[src/rtl/verificador_clave_if.sv]
// Link between the keypad accumulator and the password checker:
// packed code word, sticky event flags and the acknowledge level back.
interface verificador_clave_if;
    logic [31:0] data_i;
    logic [2:0]  cmd_i;
    logic        cmd_o;

    // Accumulator side: produces code and flags, receives the acknowledge.
    modport master (output data_i, output cmd_i, input cmd_o);
    // Checker side: consumes code and flags, returns the acknowledge.
    modport slave  (input data_i, input cmd_i, output cmd_o);
endinterface

[src/rtl/verificador_clave.sv]
// Password checker for the security lock: compares a 3-digit ASCII code
// against the stored password, drives the unlock output, counts failed
// attempts with alarm lockout, and allows a password change while open.
module verificador_clave #(
    parameter logic [23:0] CLAVE_DEFECTO = 24'h313233,
    parameter int          MAX_INTENTOS  = 3,
    parameter int          T_ABIERTO     = 50000000,
    parameter int          T_BLOQUEO     = 250000000
) (
    input  logic                      clk,
    input  logic                      reset,
    verificador_clave_if.slave        bus,
    output logic                      abrir,
    output logic                      bloqueado,
    output logic                      alarma,
    output logic [2:0]                fallos,
    output logic                      clave_cambiada
);

    localparam logic [1:0] ESPERA    = 2'd0;
    localparam logic [1:0] COMPARAR  = 2'd1;
    localparam logic [1:0] ABIERTO   = 2'd2;
    localparam logic [1:0] BLOQUEADO = 2'd3;

    localparam logic [2:0]  MAX_FALLOS   = 3'(MAX_INTENTOS);
    localparam logic [27:0] T_ABIERTO_M1 = 28'(T_ABIERTO - 1);
    localparam logic [27:0] T_BLOQUEO_M1 = 28'(T_BLOQUEO - 1);

    logic [2:0]  s1_q, s2_q, s3_q;
    logic [2:0]  s1_d, s2_d, s3_d;
    logic [2:0]  evento;
    logic        ack_q, ack_d;
    logic [1:0]  state_q, state_d;
    logic [23:0] clave_q, clave_d;
    logic [23:0] codigo_q, codigo_d;
    logic [2:0]  fallos_q, fallos_d;
    logic [27:0] timer_q, timer_d;
    logic        abrir_q, abrir_d;
    logic        bloq_q, bloq_d;
    logic        cambiada_q, cambiada_d;
    logic        ev_terminar, ev_limpiar;

    // The upper byte holds an older fourth digit that never matters here.
    logic        unused_alto;
    assign unused_alto = ^bus.data_i[31:24];

    // Synchronizer, rising-edge detection and the acknowledge level.
    always_comb begin
        s1_d   = bus.cmd_i;
        s2_d   = s1_q;
        s3_d   = s2_q;
        evento = s2_q & ~s3_q;
        ack_d  = ack_q;
        if (|evento) begin
            ack_d = 1'b1;
        end else if (s2_q == 3'b000) begin
            ack_d = 1'b0;
        end
    end

    assign ev_terminar = evento[2];
    assign ev_limpiar  = evento[1];

    // Lock state machine: capture, compare, open window and lockout timing.
    always_comb begin
        state_d    = state_q;
        clave_d    = clave_q;
        codigo_d   = codigo_q;
        fallos_d   = fallos_q;
        timer_d    = timer_q;
        cambiada_d = 1'b0;
        case (state_q)
            ESPERA: begin
                if (ev_terminar) begin
                    codigo_d = bus.data_i[23:0];
                    state_d  = COMPARAR;
                end
            end
            COMPARAR: begin
                if (codigo_q == clave_q) begin
                    fallos_d = 3'd0;
                    timer_d  = T_ABIERTO_M1;
                    state_d  = ABIERTO;
                end else if (fallos_q + 3'd1 == MAX_FALLOS) begin
                    fallos_d = MAX_FALLOS;
                    timer_d  = T_BLOQUEO_M1;
                    state_d  = BLOQUEADO;
                end else begin
                    fallos_d = fallos_q + 3'd1;
                    state_d  = ESPERA;
                end
            end
            ABIERTO: begin
                if (ev_limpiar) begin
                    state_d = ESPERA;
                end else if (ev_terminar) begin
                    clave_d    = bus.data_i[23:0];
                    cambiada_d = 1'b1;
                    state_d    = ESPERA;
                end else if (timer_q == 28'd0) begin
                    state_d = ESPERA;
                end else begin
                    timer_d = timer_q - 28'd1;
                end
            end
            BLOQUEADO: begin
                if (timer_q == 28'd0) begin
                    fallos_d = 3'd0;
                    state_d  = ESPERA;
                end else begin
                    timer_d = timer_q - 28'd1;
                end
            end
            default: state_d = ESPERA;
        endcase
        abrir_d = (state_d == ABIERTO);
        bloq_d  = (state_d == BLOQUEADO);
    end

    // All state and outputs register here so the lock drives never glitch.
    always_ff @(posedge clk or negedge reset) begin
        if (!reset) begin
            s1_q       <= 3'b000;
            s2_q       <= 3'b000;
            s3_q       <= 3'b000;
            ack_q      <= 1'b0;
            state_q    <= ESPERA;
            clave_q    <= CLAVE_DEFECTO;
            codigo_q   <= 24'd0;
            fallos_q   <= 3'd0;
            timer_q    <= 28'd0;
            abrir_q    <= 1'b0;
            bloq_q     <= 1'b0;
            cambiada_q <= 1'b0;
        end else begin
            s1_q       <= s1_d;
            s2_q       <= s2_d;
            s3_q       <= s3_d;
            ack_q      <= ack_d;
            state_q    <= state_d;
            clave_q    <= clave_d;
            codigo_q   <= codigo_d;
            fallos_q   <= fallos_d;
            timer_q    <= timer_d;
            abrir_q    <= abrir_d;
            bloq_q     <= bloq_d;
            cambiada_q <= cambiada_d;
        end
    end

    assign bus.cmd_o      = ack_q;
    assign abrir          = abrir_q;
    assign bloqueado      = bloq_q;
    assign alarma         = bloq_q;
    assign fallos         = fallos_q;
    assign clave_cambiada = cambiada_q;

endmodule

[src/flat_wrapper.sv]
// flat-port wrapper written by rule: the top's interface ports become plain ports
module verificador_clave_flat 
#(
    parameter logic [23:0] CLAVE_DEFECTO = 24'h313233,
    parameter int          MAX_INTENTOS  = 3,
    parameter int          T_ABIERTO     = 50000000,
    parameter int          T_BLOQUEO     = 250000000
)
  (clk, reset, abrir, bloqueado, alarma, fallos, clave_cambiada, bus_data_i, bus_cmd_i, bus_cmd_o);
  verificador_clave_if bus_i ();
  input  logic clk;
  input  logic reset;
  output logic abrir;
  output logic bloqueado;
  output logic alarma;
  output logic [2:0] fallos;
  output logic clave_cambiada;
  input wire logic [$bits(bus_i.data_i)-1:0] bus_data_i;
  input wire logic [$bits(bus_i.cmd_i)-1:0] bus_cmd_i;
  output wire logic [$bits(bus_i.cmd_o)-1:0] bus_cmd_o;
  assign bus_i.data_i = bus_data_i;
  assign bus_i.cmd_i = bus_cmd_i;
  assign bus_cmd_o = bus_i.cmd_o;
  verificador_clave #(.CLAVE_DEFECTO(CLAVE_DEFECTO), .MAX_INTENTOS(MAX_INTENTOS), .T_ABIERTO(T_ABIERTO), .T_BLOQUEO(T_BLOQUEO)) u_core (.clk(clk), .reset(reset), .bus(bus_i), .abrir(abrir), .bloqueado(bloqueado), .alarma(alarma), .fallos(fallos), .clave_cambiada(clave_cambiada));
endmodule
[config.mk]
export PLATFORM = asap7
export DESIGN_NAME = verificador_clave_flat
export DESIGN_NICKNAME = d
export VERILOG_FILES = /design/src/rtl/verificador_clave_if.sv /design/src/rtl/verificador_clave.sv /design/src/flat_wrapper.sv
export SDC_FILE = /design/constraint.sdc
export NUM_CORES = 1
export LEC_CHECK = 0
export CAP_MARGIN = 20
export CORE_ASPECT_RATIO = 1.1
export CORE_MARGIN = 2
export CORE_UTILIZATION = 55
export CORNER = BC
export DETAILED_ROUTE_END_ITERATION = 16
export DONT_BUFFER_PORTS = 1
export GPL_TIMING_DRIVEN = 0
export PLACE_DENSITY = 0.87
export SYNTH_ARGS = -nofsm -noshare
export SYNTH_HDL_FRONTEND = slang
export SYNTH_SLANG_ARGS = --single-unit
[constraint.sdc]
# times in ps, capacitances in fF
create_clock -name clk -period 236 [get_ports clk]
set_input_delay 23.6 -clock clk [delete_from_list [all_inputs] [get_ports clk]]
set_output_delay 23.6 -clock clk [all_outputs]
set_load 2 [all_outputs]
==> results_dict.tcl, run 1 <==
set metrics [dict create \
    route.m4.wl_um 216 \
    die_area_um2 234 \
    async_reset_ff_frac 1.00 \
    setup_violations 0 \
    synth-xor-area-share 0.0548 \
    crit_type "register to register" \
    cts_tree "built" \
    antenna_cells 0 \
    synth_cell_types 27 \
    grt_pass1_wl_um 2620 \
    max_cap_violations 0 \
    cts_sinks 94 \
    gp_congestion 0.563 \
    crit_chain "AND4x1 > AND4x1 > AND4x2 > OR2x6 > OR2x6 > INVx5 > BUFx12f > OA211x2" \
    cts-root-buf "BUFx4" \
    cts_buffers 9 \
    outcome "finished, final reports clean" \
    fmax_mhz 4310 \
    postRouteAntennaNets 0 \
    fin_crit_sh 0.984 \
    wl_m3_um 900 \
    slew_headroom 0.548 \
    r2r_cells 8 \
    numPortBuffers 0 \
    p_leak_nw 44.2 \
    ir_worst_vdd_uv 15000 \
    worstPathRequired_ps 281 \
    core.rowCount 43 \
    r2r_start "u_core.timer_q[15]$_DFFE_PN0P_" \
    die_h_um 15.8 \
    critPathMaxFanout 10 \
    netlist_instances 463 \
    viasPerCell 7.04 \
    drt_wl_total_um 1650 \
    synth_area_per_cell_um2 0.152 \
    cp_slowest_cell "DFFASRHQNx1" \
    report.final.hold_viol_count 0 \
    instances_no_fill 786 \
    critPathMaxStageDelay_ps 57 \
    path_clk_slew_ps 22 \
    htreeDepth 3 \
    rsz0062_at_grt "true" \
    remaining_drc_errors 0 \
    first_global_vias 5250 \
    endpoint_kind "register" \
    worst_pin_slew_ps 145 \
    period_needed_ps 232 \
    start_util 0.566 \
    wl_m2_um 492 \
    final_max_slew_viol_count 0 \
    synth-compound-area-share 0.145 \
    syn_area_um2 70.2 \
    dp_hpwl_um 952 \
    drive_gt1_frac 0.357 \
    post_drt_wl_per_cell_um 2.10 \
    clkLatencyLatePin_ps 50 \
    synth_adder_area_share 0 \
    synthToLayoutAreaGrowth_pct 26.8 \
    ys_ff_latch 94 \
    fin_skew_ps 4.09 \
    drt_iter0_drc 208 \
    die_x_um 14.8 \
    num-nets-final 732 \
    vias 5533 \
    yosysSeqAreaShare 0.508 \
    synth-simple-area-share 0.226 \
    grt_remaining_overflow 0 \
    io_pins 45 \
    regToRegSetupSlack_ps 4 \
    synthFlopType "DFFASRHQNx1" \
    grt_usage 0.0865 \
    synth_comb_area_leader "simple AND/OR/NAND/NOR gates" \
    power_density_nw_per_um2 31900 \
    hold_path_class "primary input to async pin" \
    grt_max_degree 81 \
    r2r_end "u_core.timer_q[12]$_DFFE_PN0P_" \
    startpoint_type "register" \
    post-place-cells 642 \
    ys_warn_count 1 \
    clockBufferDepth 2 \
    core_um2 124 \
    first_pass_iters 5 \
    crit_arrival_ps 277 \
    whs_ps 2.45 \
]
## cell type report
class / count / area (um^2)
sequential: 94 / 35.6
clock buffer: 10 / 1.09
tap: 86 / 2.51
buffer: 22 / 1.92
fill: 498 / 35.1
inverter: 56 / 2.51
multi-input combinational: 288 / 30.6
timing repair buffer: 130 / 9.93
clock inverter: 6 / 0.744
tie: 94 / 4.11
## critical path: cells and delay by family, from the launching register on
family | cells | cell delay (ps)
and+or+nand+nor | 5 | 125
AOI/OAI and AO/OA | 1 | 22
DFF | 1 | 57
buffers and inverters | 2 | 20
## Yosys cell counts (12+ instances only)
library cell | count | area, um^2
AND3x1 | 18 | 1.57
XNOR2x2 | 24 | 3.85
INVx1 | 55 | 2.41
AND4x1 | 20 | 2.04
OA21x2 | 18 | 1.84
OR4x1 | 14 | 1.43
NOR2x1 | 53 | 4.64
OR3x1 | 17 | 1.49
OA211x2 | 15 | 1.75
DFFASRHQNx1 | 94 | 35.6
AO21x1 | 50 | 4.37
AND5x1 | 12 | 1.40
BUFx2 | 21 | 1.53
AND2x2 | 12 | 1.05
## cells in the final DEF, fill, tap and decap left out, drive strengths merged
cell type / synthesis / layout
AND2: 12 / 12
AND3: 18 / 18
AND4: 21 / 21
AND5: 12 / 12
AO21: 50 / 50
AO211: 1 / 1
AO221: 5 / 5
AOI21: 2 / 2
AOI211: 6 / 6
BUF: 24 / 162
CKINVDC: 0 / 1
DFFASRHQN: 94 / 94
INV: 56 / 61
NAND2: 7 / 7
NOR2: 53 / 53
NOR3: 4 / 4
OA21: 18 / 18
OA211: 15 / 15
OR2: 5 / 5
OR3: 17 / 17
OR4: 14 / 14
OR5: 4 / 4
TIEHI: 1 / 94
XNOR2: 24 / 24
## sequential cells by signal (all words and copies together) (netlist names)
register,cells
u_core.s2_q,3
u_core.fallos,3
u_core.clave_cambiada,1
u_core.bus.cmd_o,1
u_core.clave_q,24
u_core.timer_q,28
u_core.abrir,1
u_core.codigo_q,24
u_core.state_q,2
u_core.alarma,1
u_core.s1_q,3
u_core.s3_q,3
## worst max path at each step
stage                                   start                             end  slack, ps
2_1_floorplan  u_core.timer_q[10]$_DFFE_PN0P_   u_core.timer_q[4]$_DFFE_PN0P_          2
3_3_place_gp    u_core.timer_q[0]$_DFFE_PN0P_  u_core.timer_q[15]$_DFFE_PN0P_        -12
5_1_grt        u_core.timer_q[15]$_DFFE_PN0P_  u_core.timer_q[12]$_DFFE_PN0P_       -0.4
4_1_cts        u_core.timer_q[15]$_DFFE_PN0P_  u_core.timer_q[14]$_DFFE_PN0P_        0.2
3_5_place_dp    u_core.timer_q[0]$_DFFE_PN0P_  u_core.timer_q[17]$_DFFE_PN0P_        -17
6_report       u_core.timer_q[15]$_DFFE_PN0P_  u_core.timer_q[12]$_DFFE_PN0P_          4
## kinds of logic (layout without fill, tap and decap cells)
family	Yosys count	in the layout
and+or+nand+nor	167	167
AOI/OAI and AO/OA	97	97
DFF	94	94
buffers and inverters	80	224
xor gates and xnor gates	24	24
other	1	94
## power breakdown
group | total, mW | internal, mW | switching (mW) | leakage, nW
Sequential | 1.08 | 0.872 | 0.212 | 10.8
Combinational | 1.40 | 0.779 | 0.622 | 32.2
Clock | 0.352 | 0.128 | 0.224 | 1.24
Total | 2.84 | 1.78 | 1.06 | 44.2
## metrics by stage
stage	total power [mW]	util	TNS [ps]	setup WS [ps]	area, um^2
floorplan	2.11	-	0	1.54	74.3
global placement	2.21	0.619	-185	-12.1	76.8
detailed placement	2.23	0.619	-274	-16.6	76.8
CTS	2.74	0.712	0	0.175	88.4
global route	2.91	0.717	-1.47	-0.448	89.0
finish	2.84	0.717	0	3.73	89.0
## repair_timing
action | in CTS | in global routing
setup buffers | 16 | 4
setup endpoints to repair | 28 | 23
pin swaps | 4 | 5
endpoints found under the hold margin | 145 | 0
hold buffers | 110 | 0
## routing by layer
| metal | vias up | part of all wire | global-route usage |
|---|---|---|---|
| M7 | - | 0 | 0.000740 |
| M4 | 46 | 0.13 | 0.0256 |
| M1 | 1967 | - | - |
| M5 | 0 | 0.025 | 0.0169 |
| M6 | 0 | 0 | 0 |
| M2 | 3007 | 0.30 | 0.178 |
| M3 | 513 | 0.55 | 0.196 |
Note: power is estimated with default switching activity, not from simulation.
==> run 2, diff against run 1 <==
- ABC_AREA: not set -> 1
- PLACE_DENSITY: 0.87 -> 0.76
==> results_dict.tcl, run 2 <==
set metrics [dict create \
    outcome "complete, but fails checks" \
    violations "negative hold slack, max-slew violations" \
    htreeDepth 3 \
    p_leak_nw 48.4 \
    grt_max_degree 93 \
    async_reset_ff_frac 1.00 \
    gp_congestion 0.542 \
    fmax_mhz 4380 \
    final.setup.tns_ps 0 \
    endpoint_kind "register" \
    fin_skew_ps 4.22 \
    antenna_cells 0 \
    whs_ps -3.56 \
    top_regs "u_core.timer_q: 28 flops, u_core.clave_q: 24 flops, u_core.codigo_q: 24 flops" \
    power_density_nw_per_um2 35100 \
    worst_pin_slew_ps 322 \
    instances_no_fill 859 \
    layout_commonest_cell "BUFx2" \
    postPlaceCellArea_um2 82.9 \
    yosys.area.top_type "DFFASRHQNx1" \
    grt_remaining_overflow 0 \
    hold_path_class "primary input to async pin" \
    num-fill-cells 622 \
    synthTopCellsByCount "DFFASRHQNx1 (94), NAND2x1 (81), NOR2x1 (74)" \
    cts-root-buf "BUFx4" \
    synth_area_leaders "DFFASRHQNx1 (47%), NAND2x1 (9.3%), NOR2x1 (8.5%)" \
    synth_area_per_cell_um2 0.147 \
    max_cap_violations 0 \
    critPathMaxFanout 10 \
    io_pins 45 \
    crit_arrival_ps 263 \
    drive_gt1_frac 0.345 \
    cts_tree "built" \
    die_area_um2 248 \
    ys_warn_count 1 \
    netlist_instances 516 \
    num-nets-final 802 \
    dp_hpwl_um 940 \
    clkLatencyLatePin_ps 49 \
    cp_slowest_cell "DFFASRHQNx1" \
    core.rowCount 45 \
    cts_sinks 94 \
    worst_path_most_repeated_cell "NAND2x1" \
    first_pass_iters 4 \
    grt_pass1_wl_um 2460 \
    viasPerCell 6.27 \
    die_x_um 15.2 \
    syn_area_um2 76.0 \
    fin_crit_sh 0.967 \
    path_clk_slew_ps 22 \
    startpoint_type "register" \
    start_util 0.562 \
    crit_type "register to register" \
    synth_cell_types 30 \
    largest_register "u_core.timer_q" \
    slew_headroom -0.00513 \
    report.final.hold_viol_count 1 \
    ir_worst_vdd_uv 13000 \
    critPathMaxStageDelay_ps 52 \
    final_area_um2 95.9 \
    die_h_um 16.3 \
    crit_chain "XOR2x2 > NOR2x1 > NAND2x1 > NOR2x1 > NAND2x1 > OAI21x1 > NAND2x2 > BUFx6f > NAND2x1 > OAI21x1" \
    first_global_vias 5199 \
    numPortBuffers 0 \
    yosysTopAreaCellShare 0.469 \
    postRouteAntennaNets 0 \
    cts_buffers 9 \
    remaining_drc_errors 0 \
    synthToLayoutAreaGrowth_pct 26.1 \
    regToRegSetupSlack_ps 8 \
    core_um2 135 \
    post-place-cells 699 \
    grt_usage 0.0756 \
    drt_iter0_drc 77 \
    period_needed_ps 228 \
    ys_ff_latch 94 \
    synthFlopType "DFFASRHQNx1" \
    power_mw 3.36 \
    vias 5382 \
    drt_wl_total_um 1510 \
    post_drt_wl_per_cell_um 1.75 \
    yosysSeqAreaShare 0.469 \
    worstPathRequired_ps 271 \
    final_max_slew_viol_count 7 \
    clockBufferDepth 2 \
    setup_violations 0 \
    yosysMostFrequentCell "DFFASRHQNx1" \
    largest_reg_flops 28 \
    final_cell_mix "BUFx2 (129), DFFASRHQNx1 (94), TIEHIx1 (94), NAND2x1 (81), NOR2x1 (74)" \
]
run 2: changes by cell type after synthesis, sizes merged, moves of 17 or more:
cell | previous run | this run
NAND2 | 7 | 84
OAI21 | 0 | 32
XOR2 | 0 | 25
NOR2 | 53 | 76
AND4 | 21 | 3
XNOR2 | 24 | 7
run 2: cells by family (layout without fill, tap and decap cells):
kind of cell           after synthesis  after routing  share of synthesized area
AO/OA/AOI/OAI                      132            132                      0.180
AND/OR/NAND/NOR                    196            197                      0.239
buffers and inverters               61            220                     0.0447
flip-flops                          94             94                      0.469
other                                1             94                   0.000575
XOR/XNOR                            32             32                     0.0675
run 2: layout make-up:
cell class | count | area (um^2) | area share
Timing Repair Buffer | 144 | 11.2 | 0.116
Clock inverter | 4 | 0.350 | 0.00365
Inverter | 41 | 1.82 | 0.0190
Buffer | 20 | 1.75 | 0.0183
Clock buffer | 11 | 1.33 | 0.0138
Tie cell | 94 | 4.11 | 0.0429
Tap cell | 90 | 2.62 | 0.0274
Multi-Input combinational cell | 361 | 37.1 | 0.387
Sequential cell | 94 | 35.6 | 0.372
run 2: power by group:
| group | switching (mW) | internal (mW) |
|---|---|---|
| clock | 0.211 | 0.151 |
| combinational | 0.872 | 0.973 |
| sequential | 0.234 | 0.922 |
| total | 1.32 | 2.05 |
run 2: worst max-delay path, delay by kind of cell (launching register included):
family / cells / cell delay, ps
AND/OR/NAND/NOR: 6 / 80
flip-flops: 1 / 52
XOR/XNOR: 1 / 30
AO/OA/AOI/OAI: 2 / 25
buffers and inverters: 1 / 21
run 2: worst paths after layout:
path                            cells past startpoint                        endpoint                       startpoint
worst min-delay path                                3  u_core.timer_q[12]$_DFFE_PN0P_                            reset
max in group asynchronous                           3   u_core.clave_q[1]$_DFFE_PN1P_                            reset
worst min register to register                      1        u_core.s2_q[0]$_DFF_PN0_         u_core.s1_q[0]$_DFF_PN0_
worst max register to register                     10  u_core.timer_q[16]$_DFFE_PN0P_  u_core.codigo_q[10]$_DFFE_PN0P_
min in group clk                                    4        u_core.s1_q[1]$_DFF_PN0_                     bus_cmd_i[1]
worst max-delay path                               10  u_core.timer_q[16]$_DFFE_PN0P_  u_core.codigo_q[10]$_DFFE_PN0P_
run 2: per-layer routing:
layer | wire length, um | part of all wire | global-route usage
M2 | 498 | 0.33 | 0.149
M6 | 0 | 0 | 0
M7 | 0 | 0 | 0
M3 | 838 | 0.56 | 0.172
M4 | 118 | 0.078 | 0.0190
M5 | 52 | 0.035 | 0.0254
run 2: through the flow:
stage	utilization	hold slack, ps	setup WS, ps
final	0.709	-3.56	7.87
after global routing	0.709	0.348	-0.241
after CTS	0.698	0.147	0.542
after detailed placement	0.613	13.7	-24.0
after global placement	0.613	13.7	-22.3
after floorplan	-	-2.19	-0.119
run 2: what timing repair did:
action / 4_1_cts / 5_1_grt
hold endpoints to repair: 145 / 2
pin swaps: 5 / 5
setup endpoints to repair: 30 / 27
setup buffers: 15 / 15
hold buffers: 110 / 2
cloned: 3 / 0
==> run 3, diff against run 2 <==
- CTS_BUF_LIST: not set -> BUFx16f_ASAP7_75t_R
==> results_dict.tcl, run 3 (same netlist as run 2, synthesis figures left out) <==
set metrics [dict create \
    ir_worst_vdd_uv 15900 \
    endpoint_kind "register" \
    hold_path_class "primary input to async pin" \
    postRouteAntennaNets 0 \
    period_needed_ps 229 \
    crit_type "register to register" \
    cts_buffers 9 \
    final_area_um2 95.0 \
    antenna_cells 0 \
    cts_sinks 94 \
    pwr-share-seq 0.324 \
    worstPathRequired_ps 258 \
    start_util 0.562 \
    largest_reg_flops 28 \
    die_x_um 15.2 \
    path_clk_slew_ps 9 \
    first_pass_iters 3 \
    largest_register "u_core.timer_q" \
    utilization 0.703 \
    regToRegSetupSlack_ps 7 \
    cp-endpoint "u_core.timer_q[14]$_DFFE_PN0P_" \
    final_max_slew_viol_count 0 \
    worst_pin_slew_ps 167 \
    grt-busiest-layer "M3" \
    grt_pass1_wl_um 2300 \
    first_global_vias 4936 \
    io_pins 45 \
    critPathMaxFanout 10 \
    rsz0062_at_grt "false" \
    p_sw_frac 0.374 \
    drt_iter0_drc 73 \
    postPlaceCellArea_um2 82.9 \
    fin_crit_sh 0.969 \
    setup_violations 0 \
    grt_usage 0.0709 \
    core_um2 135 \
    crit_arrival_ps 250 \
    startpoint_type "register" \
    m2_usage 0.142 \
    route.m4.wl_um 105 \
    m3_usage 0.156 \
    remaining_drc_errors 0 \
    startpoint "u_core.codigo_q[10]$_DFFE_PN0P_" \
    post_drt_wl_per_cell_um 1.72 \
    r2r_start "u_core.codigo_q[10]$_DFFE_PN0P_" \
    grt_remaining_overflow 0 \
    clock_power_share 0.170 \
    combPwrFrac 0.506 \
    p_leak_nw 48.6 \
    die_area_um2 248 \
    power_density_nw_per_um2 37700 \
    gr-usage-m4 0.0215 \
    outcome "finished, final reports clean" \
    synthToLayoutAreaGrowth_pct 25.0 \
    slew_headroom 0.477 \
    top_regs "u_core.timer_q: 28 flops, u_core.clave_q: 24 flops, u_core.codigo_q: 24 flops" \
    vias 5147 \
    power_mw 3.58 \
    cts_tree "built" \
    clockBufferDepth 2 \
    htreeDepth 3 \
    gp_congestion 0.542 \
    wl_m3_um 771 \
    dp_hpwl_um 940 \
    cts-root-buf "BUFx16f" \
    fin_skew_ps 5.20 \
    core.rowCount 45 \
    drt_wl_total_um 1420 \
    fmax_mhz 4370 \
    intPower_mw 2.24 \
    final_cell_mix "BUFx2 (99), DFFASRHQNx1 (94), TIEHIx1 (94), NAND2x1 (81), NOR2x1 (74)" \
    die_h_um 16.3 \
    drive_gt1_frac 0.315 \
    r2r_end "u_core.timer_q[14]$_DFFE_PN0P_" \
    grt_max_degree 95 \
    viasPerCell 6.23 \
    final.setup.tns_ps 0 \
    whs_ps 1.84 \
    p_switching_mw 1.34 \
    max_cap_violations 0 \
    layout_commonest_cell "BUFx2" \
    r2r_cells 10 \
    wl_m2_um 485 \
    clkLatencyLatePin_ps 40 \
    report.final.hold_viol_count 0 \
    num-nets-final 769 \
    numPortBuffers 0 \
]
run 3: worst min path at each step:
stage	slack, ps	end	cells past startpoint	startpoint
floorplan	-2	u_core.clave_q[0]$_DFFE_PN1P_	0	reset
global placement	14	u_core.s1_q[0]$_DFF_PN0_	0	bus_cmd_i[0]
detailed placement	14	u_core.s1_q[1]$_DFF_PN0_	0	bus_cmd_i[1]
CTS	0.3	u_core.timer_q[11]$_DFFE_PN0P_	1	reset
global route	1	u_core.codigo_q[11]$_DFFE_PN0P_	2	bus_data_i[11]
finish	2	u_core.timer_q[11]$_DFFE_PN0P_	2	reset
run 3: repair_timing:
item | CTS | global route
hold endpoints to repair | 145 | 10
setup buffers | 13 | 14
hold buffers | 81 | 1
setup endpoints to repair | 30 | 27
cloned | 3 | 0
pin swaps | 5 | 7
run 3: layer usage:
metal	part of all wire	vias to the layer above
M1	-	1993
M7	0	-
M5	0.039	0
M2	0.34	2886
M6	0	0
M4	0.074	39
M3	0.54	229
run 3: stage by stage:
stage	worst slack, ps	instances
floorplan	-0.119	609
global placement	-22.3	699
detailed placement	-24.0	699
CTS	0.257	811
global route	0.159	826
finish	7.39	826
run 3: critical path, stage by stage, from the launching register on:
cell	delay, ps
DFFASRHQNx1	49
XOR2x2	30
NOR2x1	9
NAND2x1	11
NOR2x1	11
NAND2x1	15
OAI21x1	19
NAND2x2	25
BUFx6f	22
NAND2x1	10
OAI21x1	6
run 3: layout make-up:
class	instances	area [um^2]
Inverter	41	1.82
Clock buffer	9	2.89
Timing Repair Buffer	111	8.65
Tie cell	94	4.11
Sequential cell	94	35.6
Multi-Input combinational cell	361	37.1
Clock inverter	6	0.467
Fill cell	631	40.1
Tap cell	90	2.62
Buffer	20	1.75
run 3: power by group through the flow:
stage               Combinational [mW]  Clock, mW  Sequential [mW]
floorplan                         1.44          0             1.16
global placement                  1.53          0             1.18
detailed placement                1.55          0             1.18
CTS                               1.76      0.612             1.17
global route                      1.89      0.630             1.18
finish                            1.81      0.608             1.16
